==> src/rtl/vend_change_payout.sv <==
// rtl/vend_change_payout.sv - change payout controller for a two-tube (5/10 rupee) coin hopper
//
// Pays a change-due request (units of 5 rupees) one coin at a time, largest coin first,
// using an eject pulse / coin sense handshake, and keeps a saturating inventory per tube.
// Whatever cannot be paid from the tubes is reported as shortfall.
//
// Ports
//   clk            clock, rising edge
//   rst            asynchronous active-high reset
//   req_valid_i    change request valid
//   req_amount_i   change due, units of 5 rupees
//   req_ready_o    high only while idle; request taken on req_valid_i & req_ready_o
//   load_five_i    add load_qty_i coins to the 5-rupee tube (idle only)
//   load_ten_i     add load_qty_i coins to the 10-rupee tube (idle only)
//   load_qty_i     refill quantity
//   eject_five_o   eject pulse for one 5-rupee coin
//   eject_ten_o    eject pulse for one 10-rupee coin
//   coin_sense_i   one-cycle pulse: a coin has left the active tube
//   clear_fault_i  leave the fault state
//   busy_o         high whenever not idle
//   done_o         one-cycle pulse when a request completes (fully paid or short)
//   shortfall_o    unpaid remainder of the last request
//   fault_o        high while in the fault state
//   five_count_o   coins in the 5-rupee tube
//   ten_count_o    coins in the 10-rupee tube

module vend_change_payout #(
   parameter int AMT_W       = 6,
   parameter int CNT_W       = 8,
   parameter int PULSE_CYC   = 4,
   parameter int TIMEOUT_CYC = 64
) (
   input  logic             clk,
   input  logic             rst,
   input  logic             req_valid_i,
   input  logic [AMT_W-1:0] req_amount_i,
   output logic             req_ready_o,
   input  logic             load_five_i,
   input  logic             load_ten_i,
   input  logic [CNT_W-1:0] load_qty_i,
   output logic             eject_five_o,
   output logic             eject_ten_o,
   input  logic             coin_sense_i,
   input  logic             clear_fault_i,
   output logic             busy_o,
   output logic             done_o,
   output logic [AMT_W-1:0] shortfall_o,
   output logic             fault_o,
   output logic [CNT_W-1:0] five_count_o,
   output logic [CNT_W-1:0] ten_count_o
);

   typedef enum logic [2:0] {
      S_IDLE       = 3'd0,
      S_SELECT     = 3'd1,
      S_EJECT      = 3'd2,
      S_WAIT_SENSE = 3'd3,
      S_FINISH     = 3'd4,
      S_FAULT      = 3'd5
   } state_t;

   localparam int PW = (PULSE_CYC > 1) ? $clog2(PULSE_CYC) : 1;
   localparam int TW = (TIMEOUT_CYC > 1) ? $clog2(TIMEOUT_CYC) : 1;
   localparam logic [PW-1:0] PULSE_LAST   = PW'(PULSE_CYC - 1);
   localparam logic [TW-1:0] TIMEOUT_LAST = TW'(TIMEOUT_CYC - 1);
   localparam logic [AMT_W-1:0] AMT_ONE   = AMT_W'(1);
   localparam logic [AMT_W-1:0] AMT_TWO   = AMT_W'(2);

   state_t           state_q, state_d;
   logic [AMT_W-1:0] rem_q, rem_d;
   logic             coin_ten_q, coin_ten_d;
   logic [PW-1:0]    pcnt_q, pcnt_d;
   logic [TW-1:0]    tcnt_q, tcnt_d;
   logic [CNT_W-1:0] five_q, five_d;
   logic [CNT_W-1:0] ten_q, ten_d;
   logic             eject_five_q, eject_five_d;
   logic             eject_ten_q, eject_ten_d;
   logic             busy_q, busy_d;
   logic             ready_q, ready_d;
   logic             done_q, done_d;
   logic             fault_q, fault_d;
   logic [AMT_W-1:0] short_q, short_d;

   // Refill add that sticks at the all-ones count instead of wrapping.
   function automatic logic [CNT_W-1:0] sat_add(input logic [CNT_W-1:0] a,
                                                 input logic [CNT_W-1:0] b);
      logic [CNT_W:0] sum;
      sum = {1'b0, a} + {1'b0, b};
      return sum[CNT_W] ? {CNT_W{1'b1}} : sum[CNT_W-1:0];
   endfunction

   always_ff @(posedge clk or posedge rst) begin
      if (rst) begin
         state_q      <= S_IDLE;
         rem_q        <= '0;
         coin_ten_q   <= 1'b0;
         pcnt_q       <= '0;
         tcnt_q       <= '0;
         five_q       <= '0;
         ten_q        <= '0;
         eject_five_q <= 1'b0;
         eject_ten_q  <= 1'b0;
         busy_q       <= 1'b0;
         ready_q      <= 1'b1;
         done_q       <= 1'b0;
         fault_q      <= 1'b0;
         short_q      <= '0;
      end else begin
         state_q      <= state_d;
         rem_q        <= rem_d;
         coin_ten_q   <= coin_ten_d;
         pcnt_q       <= pcnt_d;
         tcnt_q       <= tcnt_d;
         five_q       <= five_d;
         ten_q        <= ten_d;
         eject_five_q <= eject_five_d;
         eject_ten_q  <= eject_ten_d;
         busy_q       <= busy_d;
         ready_q      <= ready_d;
         done_q       <= done_d;
         fault_q      <= fault_d;
         short_q      <= short_d;
      end
   end

   always_comb begin
      state_d    = state_q;
      rem_d      = rem_q;
      coin_ten_d = coin_ten_q;
      pcnt_d     = pcnt_q;
      tcnt_d     = tcnt_q;
      five_d     = five_q;
      ten_d      = ten_q;
      short_d    = short_q;
      done_d     = 1'b0;

      case (state_q)
         S_IDLE: begin
            // Refills land on the same edge as an accept, so SELECT sees the new counts.
            if (load_five_i) begin
               five_d = sat_add(five_q, load_qty_i);
            end
            if (load_ten_i) begin
               ten_d = sat_add(ten_q, load_qty_i);
            end
            if (req_valid_i && ready_q) begin
               rem_d   = req_amount_i;
               short_d = '0;
               state_d = S_SELECT;
            end
         end

         S_SELECT: begin
            // Greedy: a ten only when at least two units remain, so rem never underflows.
            if ((rem_q >= AMT_TWO) && (ten_q != '0)) begin
               coin_ten_d = 1'b1;
               pcnt_d     = '0;
               state_d    = S_EJECT;
            end else if ((rem_q >= AMT_ONE) && (five_q != '0)) begin
               coin_ten_d = 1'b0;
               pcnt_d     = '0;
               state_d    = S_EJECT;
            end else begin
               state_d = S_FINISH;
            end
         end

         S_EJECT: begin
            if (pcnt_q == PULSE_LAST) begin
               tcnt_d  = '0;
               state_d = S_WAIT_SENSE;
            end else begin
               pcnt_d = pcnt_q + PW'(1);
            end
         end

         S_WAIT_SENSE: begin
            // A sense on the final allowed cycle still wins over the timeout.
            if (coin_sense_i) begin
               if (coin_ten_q) begin
                  rem_d = rem_q - AMT_TWO;
                  ten_d = ten_q - CNT_W'(1);
               end else begin
                  rem_d  = rem_q - AMT_ONE;
                  five_d = five_q - CNT_W'(1);
               end
               state_d = S_SELECT;
            end else if (tcnt_q == TIMEOUT_LAST) begin
               short_d = rem_q;
               state_d = S_FAULT;
            end else begin
               tcnt_d = tcnt_q + TW'(1);
            end
         end

         S_FINISH: begin
            short_d = rem_q;
            done_d  = 1'b1;
            state_d = S_IDLE;
         end

         S_FAULT: begin
            if (clear_fault_i) begin
               state_d = S_IDLE;
            end
         end

         default: begin
            state_d = S_IDLE;
         end
      endcase

      // Status outputs are registered copies of the upcoming state.
      eject_five_d = (state_d == S_EJECT) && !coin_ten_d;
      eject_ten_d  = (state_d == S_EJECT) && coin_ten_d;
      busy_d       = (state_d != S_IDLE);
      ready_d      = (state_d == S_IDLE);
      fault_d      = (state_d == S_FAULT);
   end

   assign req_ready_o  = ready_q;
   assign eject_five_o = eject_five_q;
   assign eject_ten_o  = eject_ten_q;
   assign busy_o       = busy_q;
   assign done_o       = done_q;
   assign shortfall_o  = short_q;
   assign fault_o      = fault_q;
   assign five_count_o = five_q;
   assign ten_count_o  = ten_q;

endmodule
==> config.mk <==
export PLATFORM = ihp-sg13g2
export DESIGN_NAME = vend_change_payout
export DESIGN_NICKNAME = d
export VERILOG_FILES = /design/src/rtl/vend_change_payout.sv
export SDC_FILE = /design/constraint.sdc
export NUM_CORES = 1
export LEC_CHECK = 0
export BUFFER_PORTS_ARGS = -buffer_cell sg13g2_buf_4
export CORE_ASPECT_RATIO = 1.75
export CORE_MARGIN = 20
export CORE_UTILIZATION = 45
export DETAILED_ROUTE_END_ITERATION = 7
export PLACE_DENSITY = 0.68
export SYNTH_ARGS = -nofsm -noshare
export SYNTH_HDL_FRONTEND = slang
export SYNTH_SLANG_ARGS = --single-unit
==> constraint.sdc <==
create_clock -name clk -period 1.5 [get_ports clk]
set_input_delay 0.225 -clock clk [delete_from_list [all_inputs] [get_ports clk]]
set_output_delay 0.225 -clock clk [all_outputs]
set_load 0.05 [all_outputs]
# [Yosys cells after proc, flatten, opt, wreduce, memory -nomap -nowiden]
# Cells that the tools add are included.
[totals] ff_bits=46 input_bits=21 wordCells=104
[classes] addsub=8 n_lt_le_gt_ge=2 n_eq_ne=21 mux=38 reduce_logical=21
[op_table] operator="$mux 8" count=8
[op_table] operator="$mux 6" count=9
[op_table] operator="$pmux 8 s2" count=2
[op_table] operator="$pmux 6 s2" count=2
[op_table] operator="$ne 2x2->1 const B" count=11
[op_table] operator="$mux 3" count=7
[op_table] operator="$add 8x8->9" count=2
[op_table] operator="$pmux 6 s3" count=1
[op_table] operator="$reduce_and 4->1" count=4
[op_table] operator="$reduce_bool 8->1" count=2
[op_table] operator="$sub 8x1->8 const B" count=2
[op_table] operator="$pmux 3 s5" count=1
[op_table] operator="$eq 3x2->1 const B" count=3
[op_table] operator="$eq 3x3->1 const B" count=3
[op_table] operator="$add 6x1->6 const B" count=1
[op_table] operator="$eq 6x6->1 const B" count=1
[op_table] operator="$ge 6x1->1 const B" count=1
[op_table] operator="$ge 6x2->1 const B" count=1
[op_table] operator="$logic_not 3->1" count=2
[op_table] operator="$mux 2" count=3
[op_table] operator="$reduce_and 3->1" count=2
[op_table] operator="$reduce_bool 2->1" count=3
[op_table] operator="$reduce_bool 3->1" count=2
[op_table] operator="$sub 6x1->6 const B" count=1
[op_table] operator="other kinds (9)" count=16

# [Depth between registers and ports, before layout]
# Gate-level depths: netlist of the first run.
[depth] depth_word=7 ltp_mapped=10 ltp_nobuf=7

# [Worst setup path after synthesis of the first run]
# Ideal clock, no wire load.
[synth_timing] path_type="flip-flop to flip-flop" from="register five_q[0] (netlist: five_count_o[0])" to="register five_q[6] (netlist: five_count_o[6])" setup_time_ns=0.123 arrival_ns=1.361 t_required_ns=1.377 slack_ns=0.017 stages_incl_launch_ff=10 path_buffers=2 synth_period_minus_slack_ns=1.483 path_cell_list="dfrbpq_1 -> buf_4 -> a22oi_1 -> nor3_2 -> o21ai_1 -> buf_2 -> a221oi_1 -> xor2_1 -> and4_1 -> nor3_1"
[synth_via] elab_chain_len=4 word_cells_on_any_way=7 cone_classes="2 x add/sub; 5 x mux"
[synth_lines] element="from (decl)" line_no="74" source="logic [CNT_W-1:0] five_q, five_d;"
[synth_lines] element="from (signal assigned)" line_no="114" source="five_q <= five_d;"
[synth_lines] element="$sub 8x1->8 or $add 8x8->9 (tied branches)" line_no="185, 88"
[synth_lines] element="$mux 8, on equally long branches" line_no="180, 89"
[synth_lines] element="$mux 8, on equally long branches" line_no="179, 140"
[synth_lines] element="$pmux 8 s2 (*)" line_no="137" source="case (state_q)"
# Mark *: on every way between the ends. The rest lies on a longest branch, timed or not. The select of a mux whose other input is x is not followed.
# A chain may end at the register's enable or synchronous reset.

# [Worst setup path after layout of the first run]
[layout_timing] from="register state_q[1]" to="register five_q[3] (netlist: five_count_o[3])"
[layout_via] elab_chain_len=3 word_cells_on_any_way=8 cone_classes="4 x eq/ne; 1 x mux; 3 x reduce/logical"
[layout_lines] element="from (decl)" line_no="69" source="state_t state_q, state_d;"
[layout_lines] element="from (signal assigned)" line_no="109" source="state_q <= state_d;"
[layout_lines] element="$eq 3x2->1 or $logic_not 3->1 (tied branches)" line_no="137"
[layout_lines] element="$ne 2x2->1 (no source line) or $reduce_bool 2->1 (tied branches)"
[layout_lines] element="$reduce_and 4->1 (no source line)"
# Parallel ways exist; a longest one is shown, timed or not.

==> results of run 1 <==
-- synth_stat cells, types with 11 or more instances --
master	instances	share of area
and2_1	12	0.018
a21o_1	13	0.028
dfrbpq_1	46	0.38
buf_1	18	0.022
buf_2	15	0.023
a22oi_1	20	0.037
nand3_1	22	0.034
nor2b_1	11	0.017
o21ai_1	66	0.10
inv_1	38	0.035
nor3_1	14	0.021
nand2_1	28	0.034
a21oi_1	27	0.041
nor2_1	35	0.043
-- final timing paths --
| kind | cells past startpoint | start | to | slack (ns) |
|---|---|---|---|---|
| max | 7 | state_q[1] | five_count_o[3] | 0.12 |
| min | 1 | tcnt_q[3] | tcnt_q[3] | 0.29 |
| min reg2reg | 1 | tcnt_q[3] | tcnt_q[3] | 0.29 |
| min in group asynchronous | 2 | rst | five_count_o[0] | 0.49 |
| max in group asynchronous | 4 | rst | rem_q[0] | 0.74 |
| max reg2reg | 7 | state_q[1] | five_count_o[3] | 0.12 |
-- area by class of cell --
| type | instances | share of cell area |
|---|---|---|
| flip-flops and latches | 46 | 0.323 |
| clock inverters | 2 | 0.00156 |
| multi-input cells | 316 | 0.443 |
| inverters | 38 | 0.0296 |
| repair buffers | 108 | 0.172 |
| clock buffers | 9 | 0.0304 |
-- metal layers --
metal | vias up | global-route usage
Metal1 | 1725 | -
Metal2 | 1492 | 0.213
Metal4 | 2 | 0
Metal3 | 93 | 0.0944
Metal5 | - | 0
-- timing repair --
action,in CTS,in global routing
endpoints found under the setup margin,0,10
setup buffers,0,2
resized for setup,0,7
hold buffers,0,0
-- cell families (layout without fill, tap and decap cells) --
| family | Yosys count | count (layout) |
|---|---|---|
| buffers and inverters | 78 | 157 |
| DFF | 46 | 46 |
| xor gates and xnor gates | 13 | 13 |
| AOI/OAI and AO/OA | 132 | 132 |
| muxes | 4 | 4 |
| and+or+nand+nor | 167 | 167 |
-- registers in the layout (all words and copies together) (netlist names) --
signal,flops
coin_ten_q,1
done_o,1
shortfall_o,6
ten_count_o,8
five_count_o,8
eject_five_o,1
busy_o,1
pcnt_q,2
tcnt_q,6
req_ready_o,1
rem_q,6
fault_o,1
eject_ten_o,1
state_q,3
-- metrics by stage --
| step | util | setup slack, ns | cells |
|---|---|---|---|
| detailed placement | 0.528 | 0.0469 | 506 |
| global route | 0.548 | 0.0101 | 519 |
| CTS | 0.546 | 0.0742 | 517 |
| floorplan | - | 0.0166 | 440 |
| finish | 0.548 | 0.122 | 519 |
| global placement | 0.528 | 0.0930 | 506 |
-- power groups by stage --
stage / Sequential [mW] / Clock (mW) / Combinational (mW)
floorplan: 2.58 / 0 / 1.26
global placement: 2.37 / 0 / 2.07
detailed placement: 2.38 / 0 / 2.11
CTS: 2.37 / 0.772 / 2.12
global route: 2.41 / 0.818 / 2.34
finish: 2.37 / 0.754 / 2.13
==> results.py, run 1 <==
metrics = {
    "layout": {
        "fill_cells": 763,
        "nets": 540,
        "seqCellArea_um2": 2260,
        "multiInputGateArea_um2": 3090,
        "area_growth_pct": 17.6,
        "design_area_um2": 6980,
        "antenna_cells": 0,
        "mostFrequentLayoutCell": "o21ai_1",
        "final_cell_mix": "o21ai_1, buf_1, buf_4",
        "drive_gt1_frac": 0.145,
    },
    "floorplanning": {
        "taps": 0,
        "start_util": 0.466,
        "io_pins": 49,
        "die_h_um": 192,
        "fp.dieW_um": 127,
        "coreArea_um2": 12700,
        "dieArea_um2": 24300,
        "num_rows": 39,
    },
    "clock_network": {
        "cts-root-buf": "buf_8",
        "clock-sinks": 46,
        "clkSlewWorstSetupHoldPaths_ns": 0.03,
        "cts_buffers": 9,
        "cts_tree": "done",
        "clk_path_buf_depth": 2,
        "cts_max_level": 3,
        "clk_latency_ns": 0.18,
    },
    "synthesis": {
        "synthFlopType": "dfrbpq_1",
        "synthMuxAreaShare": 0.0122,
        "syn-mean-instance-area_um2": 13.5,
        "syn_inst": 440,
        "ys_seq_elements": 46,
        "synth_nets": 461,
        "synth_comb_area_leader": "simple AND/OR/NAND/NOR gates",
        "synth_area_um2": 5940,
        "synth_simple_gate_area_share": 0.254,
        "yosysWarnings": 1,
        "synth_compound_area_frac": 0.221,
        "synth_cell_types": 32,
        "synth_xor_area_frac": 0.0318,
        "synth-seq-area-share": 0.380,
    },
    "placed_design": {
        "dp_hpwl_um": 10000,
        "dpl_cell_area_um2": 6730,
        "place.gp.congestion": 0.488,
        "numPortBuffers": 48,
    },
    "timing": {
        "finalSetupTns_ns": 0,
        "worst_slew_pin_slew_ns": 0.319,
        "drv_fanout": 0,
        "grt_setup_unrepaired": "no",
        "timing.final.crit_period_ns": 1.38,
        "fin_crit_sh": 0.918,
        "clock.fmax_mhz": 726,
        "whs_ns": 0.294,
        "fin_skew_ns": 0.00505,
        "setup_viol": 0,
        "timing.final.max_slew_violations": 0,
        "maxSlewHeadroom": 0.873,
        "finalHoldViolations": 0,
    },
    "global_routing": {
        "grt_usage": 0.0732,
        "overflow": 0,
        "antenna_found_initial": 0,
        "grt_max_degree": 9,
        "grt_pass1_wl_um": 19700,
        "grt_pass1_vias": 3047,
    },
    "setup_path": {
        "slowest_stage": "dfrbpq_1",
        "critical_path_class": "flip-flop to flip-flop",
        "start_kind": "flip-flop",
        "cp.arrival_ns": 1.44,
        "crit_required_ns": 1.56,
        "path_buf_inv": 2,
        "crit_path_cell_trace": "buf_2, nand4_1, a21oi_1, buf_1, o21ai_1, nand2b_1, and4_1",
        "endpoint_kind": "flip-flop",
        "slowest_delay_ns": 0.26,
        "worstPathMaxFanout": 8,
        "path_delay_family": "buffers and inverters",
    },
    "status": {
        "outcome": "finished clean",
    },
    "detailed_routing": {
        "wl_metal4_um": 429,
        "highest_layer": "Metal5",
        "viasPerCell": 6.38,
        "routed_wl_um": 12400,
        "ant_nets": 0,
        "first_pass_iters": 5,
        "vias": 3312,
        "drc": 0,
        "detail_route.wl_per_cell_um": 24.0,
        "routed-wl-metal3_um": 4700,
        "first_iter_violations": 298,
        "metal2_length_um": 7310,
    },
    "pwr": {
        "p_seq_frac": 0.452,
        "combPwrFrac": 0.405,
        "cellPowerDensity_nw_per_um2": 752,
        "ir_worst_vdd_mv": 5.29,
        "p_leak_nw": 391,
        "p_sw_mw": 1.84,
        "cell_internal_pwr_mw": 3.41,
        "clkPwrFrac": 0.143,
        "sw_frac_of_total": 0.351,
        "p_total_mw": 5.25,
    },
    "flow_run": {
        "drv_cap": 0,
    },
    "worst_hold_path": {
        "hp-class": "flip-flop to flip-flop",
    },
}
Power figures use the tool's default switching activity.
==> run 2: changes to the inputs <==
==> config.mk (replaced) <==
export PLATFORM = ihp-sg13g2
export DESIGN_NAME = vend_change_payout
export DESIGN_NICKNAME = d
export VERILOG_FILES = /design/src/rtl/vend_change_payout.sv
export SDC_FILE = /design/constraint.sdc
export NUM_CORES = 1
export LEC_CHECK = 0
export CORE_ASPECT_RATIO = 1.75
export CORE_MARGIN = 20
export CORE_UTILIZATION = 50
export DETAILED_ROUTE_END_ITERATION = 7
export DONT_BUFFER_PORTS = 1
export PLACE_DENSITY = 0.7
export SYNTH_ARGS = -nofsm -noshare
export SYNTH_HDL_FRONTEND = slang
export SYNTH_SLANG_ARGS = --single-unit
==> run 2 against run 1 <==
Against the previous run: utilization shrank 0.65 points; cell count decreased by 9.2%; highest routed layer is now Metal4; sequential share of layout area grew 3.9 points; non-clock buffer count decreased by 48; sequential power grew 7%; routed wire length decreased by 3.7%; count of clock-buffer cells in the layout stayed put; first-iteration DRC count decreased by 20%; total power fell by 5.3%; die area down 7.4%; clock skew hardly changed; final area down 11%.
==> results.py, run 2 (synthesis results as in run 1) <==
metrics = {
    "setup_path": {
        "critical_path_class": "flip-flop to flip-flop",
        "path_delay_family": "compound AO/OA/AOI/OAI gates",
        "crit_required_ns": 1.56,
        "cp.arrival_ns": 1.45,
        "start_kind": "flip-flop",
        "slowest_delay_ns": 0.24,
        "worstPathMaxFanout": 4,
        "path_buf_inv": 0,
        "crit_path_cell_trace": "a22oi_1, nor3_2, o21ai_1, nand3_1, a21oi_1, nand4_1, and4_1",
        "slowest_stage": "a21oi_1",
        "endpoint_kind": "flip-flop",
    },
    "clock_network": {
        "cts_buffers": 9,
        "clock-sinks": 46,
        "cts_tree": "done",
        "cts_setup_buffers": 0,
        "cts_max_level": 3,
        "clk_latency_ns": 0.18,
        "cts-root-buf": "buf_8",
        "clk_path_buf_depth": 2,
        "clkSlewWorstSetupHoldPaths_ns": 0.03,
    },
    "placed_design": {
        "place_inst": 460,
        "dp_hpwl_um": 9680,
        "numPortBuffers": 0,
        "pre_cts_slack_ns": 0.101,
        "place.gp.congestion": 0.501,
    },
    "detailed_routing": {
        "routed_wl_um": 12000,
        "drc": 0,
        "first_iter_violations": 239,
        "detail_route.wl_per_cell_um": 25.4,
        "viasPerCell": 6.66,
        "ant_nets": 0,
        "vias": 3137,
        "first_pass_iters": 5,
    },
    "global_routing": {
        "overflow": 0,
        "grt_usage": 0.0752,
        "grt_max_degree": 13,
        "antenna_found_initial": 0,
        "grt_pass1_vias": 2840,
        "grt_pass1_wl_um": 18700,
    },
    "floorplanning": {
        "taps": 0,
        "dieArea_um2": 22500,
        "io_pins": 49,
        "coreArea_um2": 11500,
        "start_util": 0.517,
        "num_rows": 37,
        "die_h_um": 184,
        "fp.dieW_um": 122,
    },
    "timing": {
        "maxSlewHeadroom": 0.858,
        "timing.final.crit_period_ns": 1.39,
        "whs_ns": 0.199,
        "grt_setup_unrepaired": "no",
        "setup_viol": 0,
        "fin_ws_ns": 0.110,
        "fin_skew_ns": 0.00485,
        "finalHoldViolations": 0,
        "finalSetupTns_ns": 0,
        "drv_fanout": 0,
        "worst_slew_pin_slew_ns": 0.357,
        "timing.final.max_slew_violations": 0,
        "clock.fmax_mhz": 720,
        "fin_crit_sh": 0.926,
    },
    "layout": {
        "final_util": 0.542,
        "final_cell_mix": "o21ai_1, buf_1, dfrbpq_1",
        "fill_cells": 704,
        "nets": 492,
        "fin_cells": 471,
        "drive_gt1_frac": 0.0425,
        "mostFrequentLayoutCell": "o21ai_1",
        "area_growth_pct": 4.74,
        "antenna_cells": 0,
        "multiInputGateArea_um2": 3080,
        "seqCellArea_um2": 2250,
    },
    "pwr": {
        "cell_internal_pwr_mw": 3.18,
        "clkPwrFrac": 0.152,
        "cellPowerDensity_nw_per_um2": 800,
        "p_sw_mw": 1.79,
        "p_leak_nw": 349,
        "ir_worst_vdd_mv": 7.70,
        "sw_frac_of_total": 0.360,
        "p_seq_frac": 0.508,
        "combPwrFrac": 0.340,
    },
    "worst_hold_path": {
        "hp-class": "primary input to flip-flop",
    },
    "flow_run": {
        "drv_cap": 0,
    },
    "status": {
        "outcome": "finished clean",
    },
}
run 2: path summary, 6_finish.rpt:
| kind | slack (ns) | endpoint | start | depth (start not counted) |
|---|---|---|---|---|
| worst max-delay path | 0.11 | five_count_o[3] | five_count_o[1] | 7 |
| worst min-delay path | 0.20 | tcnt_q[0] | coin_sense_i | 2 |
| worst max register to register | 0.11 | five_count_o[3] | five_count_o[1] | 7 |
| worst min register to register | 0.29 | tcnt_q[5] | tcnt_q[5] | 1 |
| max in group asynchronous | 0.74 | tcnt_q[5] | rst | 3 |
| min in group asynchronous | 0.37 | ten_count_o[2] | rst | 1 |
run 2: layer usage:
metal / wire length, µm / global-route usage / part of all wire / vias to the layer above
Metal5: 0 / 0 / 0 / -
Metal4: 740 / 0.00144 / 0.062 / 0
Metal3: 4530 / 0.102 / 0.38 / 136
Metal2: 6710 / 0.208 / 0.56 / 1386
Metal1: - / - / - / 1615
run 2: per-stage QoR:
stage,power (mW),cell area [µm²]
after floorplan,3.84,5940
after global placement,4.17,5990
after detailed placement,4.23,5990
after CTS,5.00,6220
after global routing,5.27,6220
final,4.98,6220
run 2: layout make-up:
type / count / area share
multi-input cells: 316 / 0.496
flip-flops and latches: 46 / 0.362
repair buffers: 60 / 0.0729
clock buffers: 9 / 0.0341
inverters: 38 / 0.0333
clock inverters: 2 / 0.00175
run 2: repair_timing:
item | CTS | global route
endpoints found under the setup margin | 0 | 1
gates resized for setup | 0 | 1
hold buffers | 0 | 0
run 2: power by group through the flow:
stage / logic [mW] / clock network (mW) / registers [mW]
floorplan: 1.26 / 0 / 2.58
detailed placement: 1.68 / 0 / 2.55
finish: 1.69 / 0.754 / 2.53
global route: 1.88 / 0.820 / 2.57
CTS: 1.69 / 0.773 / 2.53
global placement: 1.64 / 0 / 2.53
==> run 3: changes to the inputs <==
--- a/config.mk
+++ b/config.mk
@@ -5,6 +5,7 @@
 export SDC_FILE = /design/constraint.sdc
 export NUM_CORES = 1
 export LEC_CHECK = 0
+export ABC_AREA = 1
 export CORE_ASPECT_RATIO = 1.75
 export CORE_MARGIN = 20
 export CORE_UTILIZATION = 50
==> run 3 against run 2 <==
Against the previous run: total power up 30%; sequential cell count unchanged; count of clock-buffer cells in the layout unchanged; global-route usage down 0.15 points; fmax down 2.3%; routed wire length down 5.2%; non-clock buffer count up 19.
==> results.py, run 3 <==
metrics = {
    "setup_path": {
        "crit_path_frequent_cell": "nor2_2",
        "slowest_delay_ns": 0.21,
        "rr_startpoint": "ten_count_o[0]",
        "crit_path_cell_trace": "nor2_2, nand2b_2, nor2_2, inv_2, nor2_2, inv_2, nor2_2, nand2_2, nor2_2, nor2_2, nand3b_1, nand2_2, nor2_2, nor2_2, a21oi_1",
        "rr_worst_depth": 15,
        "cp.arrival_ns": 1.53,
        "start_kind": "flip-flop",
        "r2r-end": "pcnt_q[1]",
        "critical_path_class": "flip-flop to flip-flop",
        "crit_required_ns": 1.61,
        "slowest_stage": "dfrbpq_2",
        "endpoint_kind": "flip-flop",
        "worstPathMaxFanout": 4,
        "r2r_setup_slack_ns": 0.08,
    },
    "synthesis": {
        "synthFlopType": "dfrbpq_1",
        "syn_inst": 440,
        "syn-mean-instance-area_um2": 12.5,
        "yosysMostFrequentCell": "nand2_1",
        "synth_nets": 461,
        "synth_top_area_cell": "dfrbpq_1",
        "synth_cell_types": 26,
        "synth_top_area_share": 0.410,
        "synth_area_leaders": "dfrbpq_1, nand2_1, inv_1, a21oi_1, o21ai_1",
        "synthTopCellsByCount": "nand2_1, inv_1, dfrbpq_1, a21oi_1, nor2_1",
        "synth_area_um2": 5500,
        "synth-seq-area-share": 0.410,
        "ys_seq_elements": 46,
        "yosysWarnings": 1,
    },
    "worst_hold_path": {
        "hp-class": "primary input to flip-flop",
        "hold_start": "req_amount_i[1]",
        "whs_path_depth": 2,
        "worstHoldEndpoint": "rem_q[1]",
    },
    "layout": {
        "drive_gt1_frac": 0.128,
        "antenna_cells": 0,
        "nets": 544,
        "area_growth_pct": 13.9,
        "final_util": 0.601,
        "fill_cells": 567,
        "mostFrequentLayoutCell": "nand2_1",
        "final_cell_mix": "nand2_1, buf_1, inv_1",
        "design_area_um2": 6260,
        "fin_cells": 523,
    },
    "clock_network": {
        "cts_tree": "done",
        "clk_latency_ns": 0.23,
        "clk_path_buf_depth": 2,
        "cts_buffers": 9,
        "clkSlewWorstSetupHoldPaths_ns": 0.05,
        "cts_max_level": 3,
        "cts_hold_buf": 0,
        "clock-sinks": 46,
        "cts-root-buf": "buf_4",
    },
    "detailed_routing": {
        "viasPerCell": 5.72,
        "first_pass_iters": 4,
        "vias": 2990,
        "first_iter_violations": 179,
        "routed_wl_um": 11400,
        "ant_nets": 0,
        "detail_route.wl_per_cell_um": 21.7,
        "drc": 0,
    },
    "flow_run": {
        "drv_cap": 0,
    },
    "global_routing": {
        "grt_pass1_vias": 2642,
        "overflow": 0,
        "antenna_found_initial": 0,
        "grt_max_degree": 9,
        "grt_usage": 0.0737,
        "grt_pass1_wl_um": 17200,
    },
    "pwr": {
        "p_seq_frac": 0.431,
        "p_sw_mw": 2.74,
        "clkPwrFrac": 0.075,
        "sw_frac_of_total": 0.422,
        "p_leak_nw": 290,
        "ir_worst_vdd_mv": 12.1,
        "cell_internal_pwr_mw": 3.74,
        "combPwrFrac": 0.493,
        "cellPowerDensity_nw_per_um2": 1030,
    },
    "timing": {
        "finalSetupTns_ns": 0,
        "fin_skew_ns": 0.00623,
        "maxSlewHeadroom": 0.885,
        "fin_ws_ns": 0.0772,
        "drv_fanout": 0,
        "setup_viol": 0,
        "fin_crit_sh": 0.949,
        "finalHoldViolations": 0,
        "timing.final.max_slew_violations": 0,
        "clock.fmax_mhz": 703,
        "timing.final.crit_period_ns": 1.42,
        "grt_setup_unrepaired": "yes",
        "worst_slew_pin_slew_ns": 0.289,
    },
    "floorplanning": {
        "dieArea_um2": 21300,
        "fp.dieW_um": 119,
        "io_pins": 49,
        "coreArea_um2": 10400,
        "num_rows": 35,
        "die_h_um": 179,
        "start_util": 0.528,
        "taps": 0,
    },
    "placed_design": {
        "dp_hpwl_um": 8970,
        "dpl_cell_area_um2": 5780,
        "pre_cts_slack_ns": -0.0583,
        "place.gp.congestion": 0.517,
        "numPortBuffers": 0,
        "place_inst": 477,
    },
    "status": {
        "outcome": "finished clean",
    },
}
## run 3: metal layers
| layer | vias up | routed length (µm) | GRT usage |
|---|---|---|---|
| Metal2 | 1310 | 6470 | 0.218 |
| Metal5 | - | 0 | 0 |
| Metal4 | 0 | 720 | 0 |
| Metal3 | 95 | 4170 | 0.0940 |
| Metal1 | 1585 | - | - |
## run 3: logic make-up after synthesis
group	count (synthesis)	synth area share
AO/OA/AOI/OAI	73	0.126
XOR/XNOR	17	0.0449
buffers and inverters	75	0.0799
flip-flops	46	0.410
AND/OR/NAND/NOR	229	0.339
## run 3: area by class of cell
class / instances / area, µm² / share of cell area
inverters: 68 / 386 / 0.0617
clock inverters: 2 / 10.9 / 0.00174
multi-input cells: 319 / 2870 / 0.458
repair buffers: 79 / 601 / 0.0959
clock buffers: 9 / 131 / 0.0209
flip-flops and latches: 46 / 2260 / 0.362
## run 3: what timing repair did
| action | CTS | global route |
|---|---|---|
| cloned | 0 | 0 |
| endpoints found under the setup margin | 4 | 27 |
| resized for setup | 3 | 25 |
| pin swaps | 0 | 20 |
| setup buffers | 0 | 36 |
## run 3: worst max path at each step
stage	end	startpoint	depth (start not counted)
CTS	pcnt_q[1]	ten_count_o[1]	15
detailed placement	pcnt_q[1]	five_count_o[0]	14
global route	pcnt_q[1]	ten_count_o[0]	15
finish	pcnt_q[1]	ten_count_o[0]	15
global placement	pcnt_q[1]	five_count_o[0]	14
floorplan	ten_count_o[7]	ten_count_o[0]	14
## run 3: power by group through the flow
stage	Clock, mW	Sequential, mW	Combinational (mW)
6_report	0.487	2.80	3.20
5_1_grt	0.544	2.85	3.57
4_1_cts	0.505	2.79	2.98
3_5_place_dp	0	2.80	2.96
3_3_place_gp	0	2.79	2.89
2_1_floorplan	0	3.10	1.91
## run 3: per-stage QoR
stage               total power, mW  hold slack, ns
finish                         6.48           0.155
global route                   6.96           0.143
CTS                            6.27           0.141
detailed placement             5.76           0.288
global placement               5.67           0.280
floorplan                      5.00           0.268
## run 3: critical path, delay by kind of cell (launching register included)
kind / cells / cell delay (ns)
buffers and inverters: 2 / 0.08
AO/OA/AOI/OAI: 1 / 0.03
AND/OR/NAND/NOR: 12 / 0.98
flip-flops: 1 / 0.21
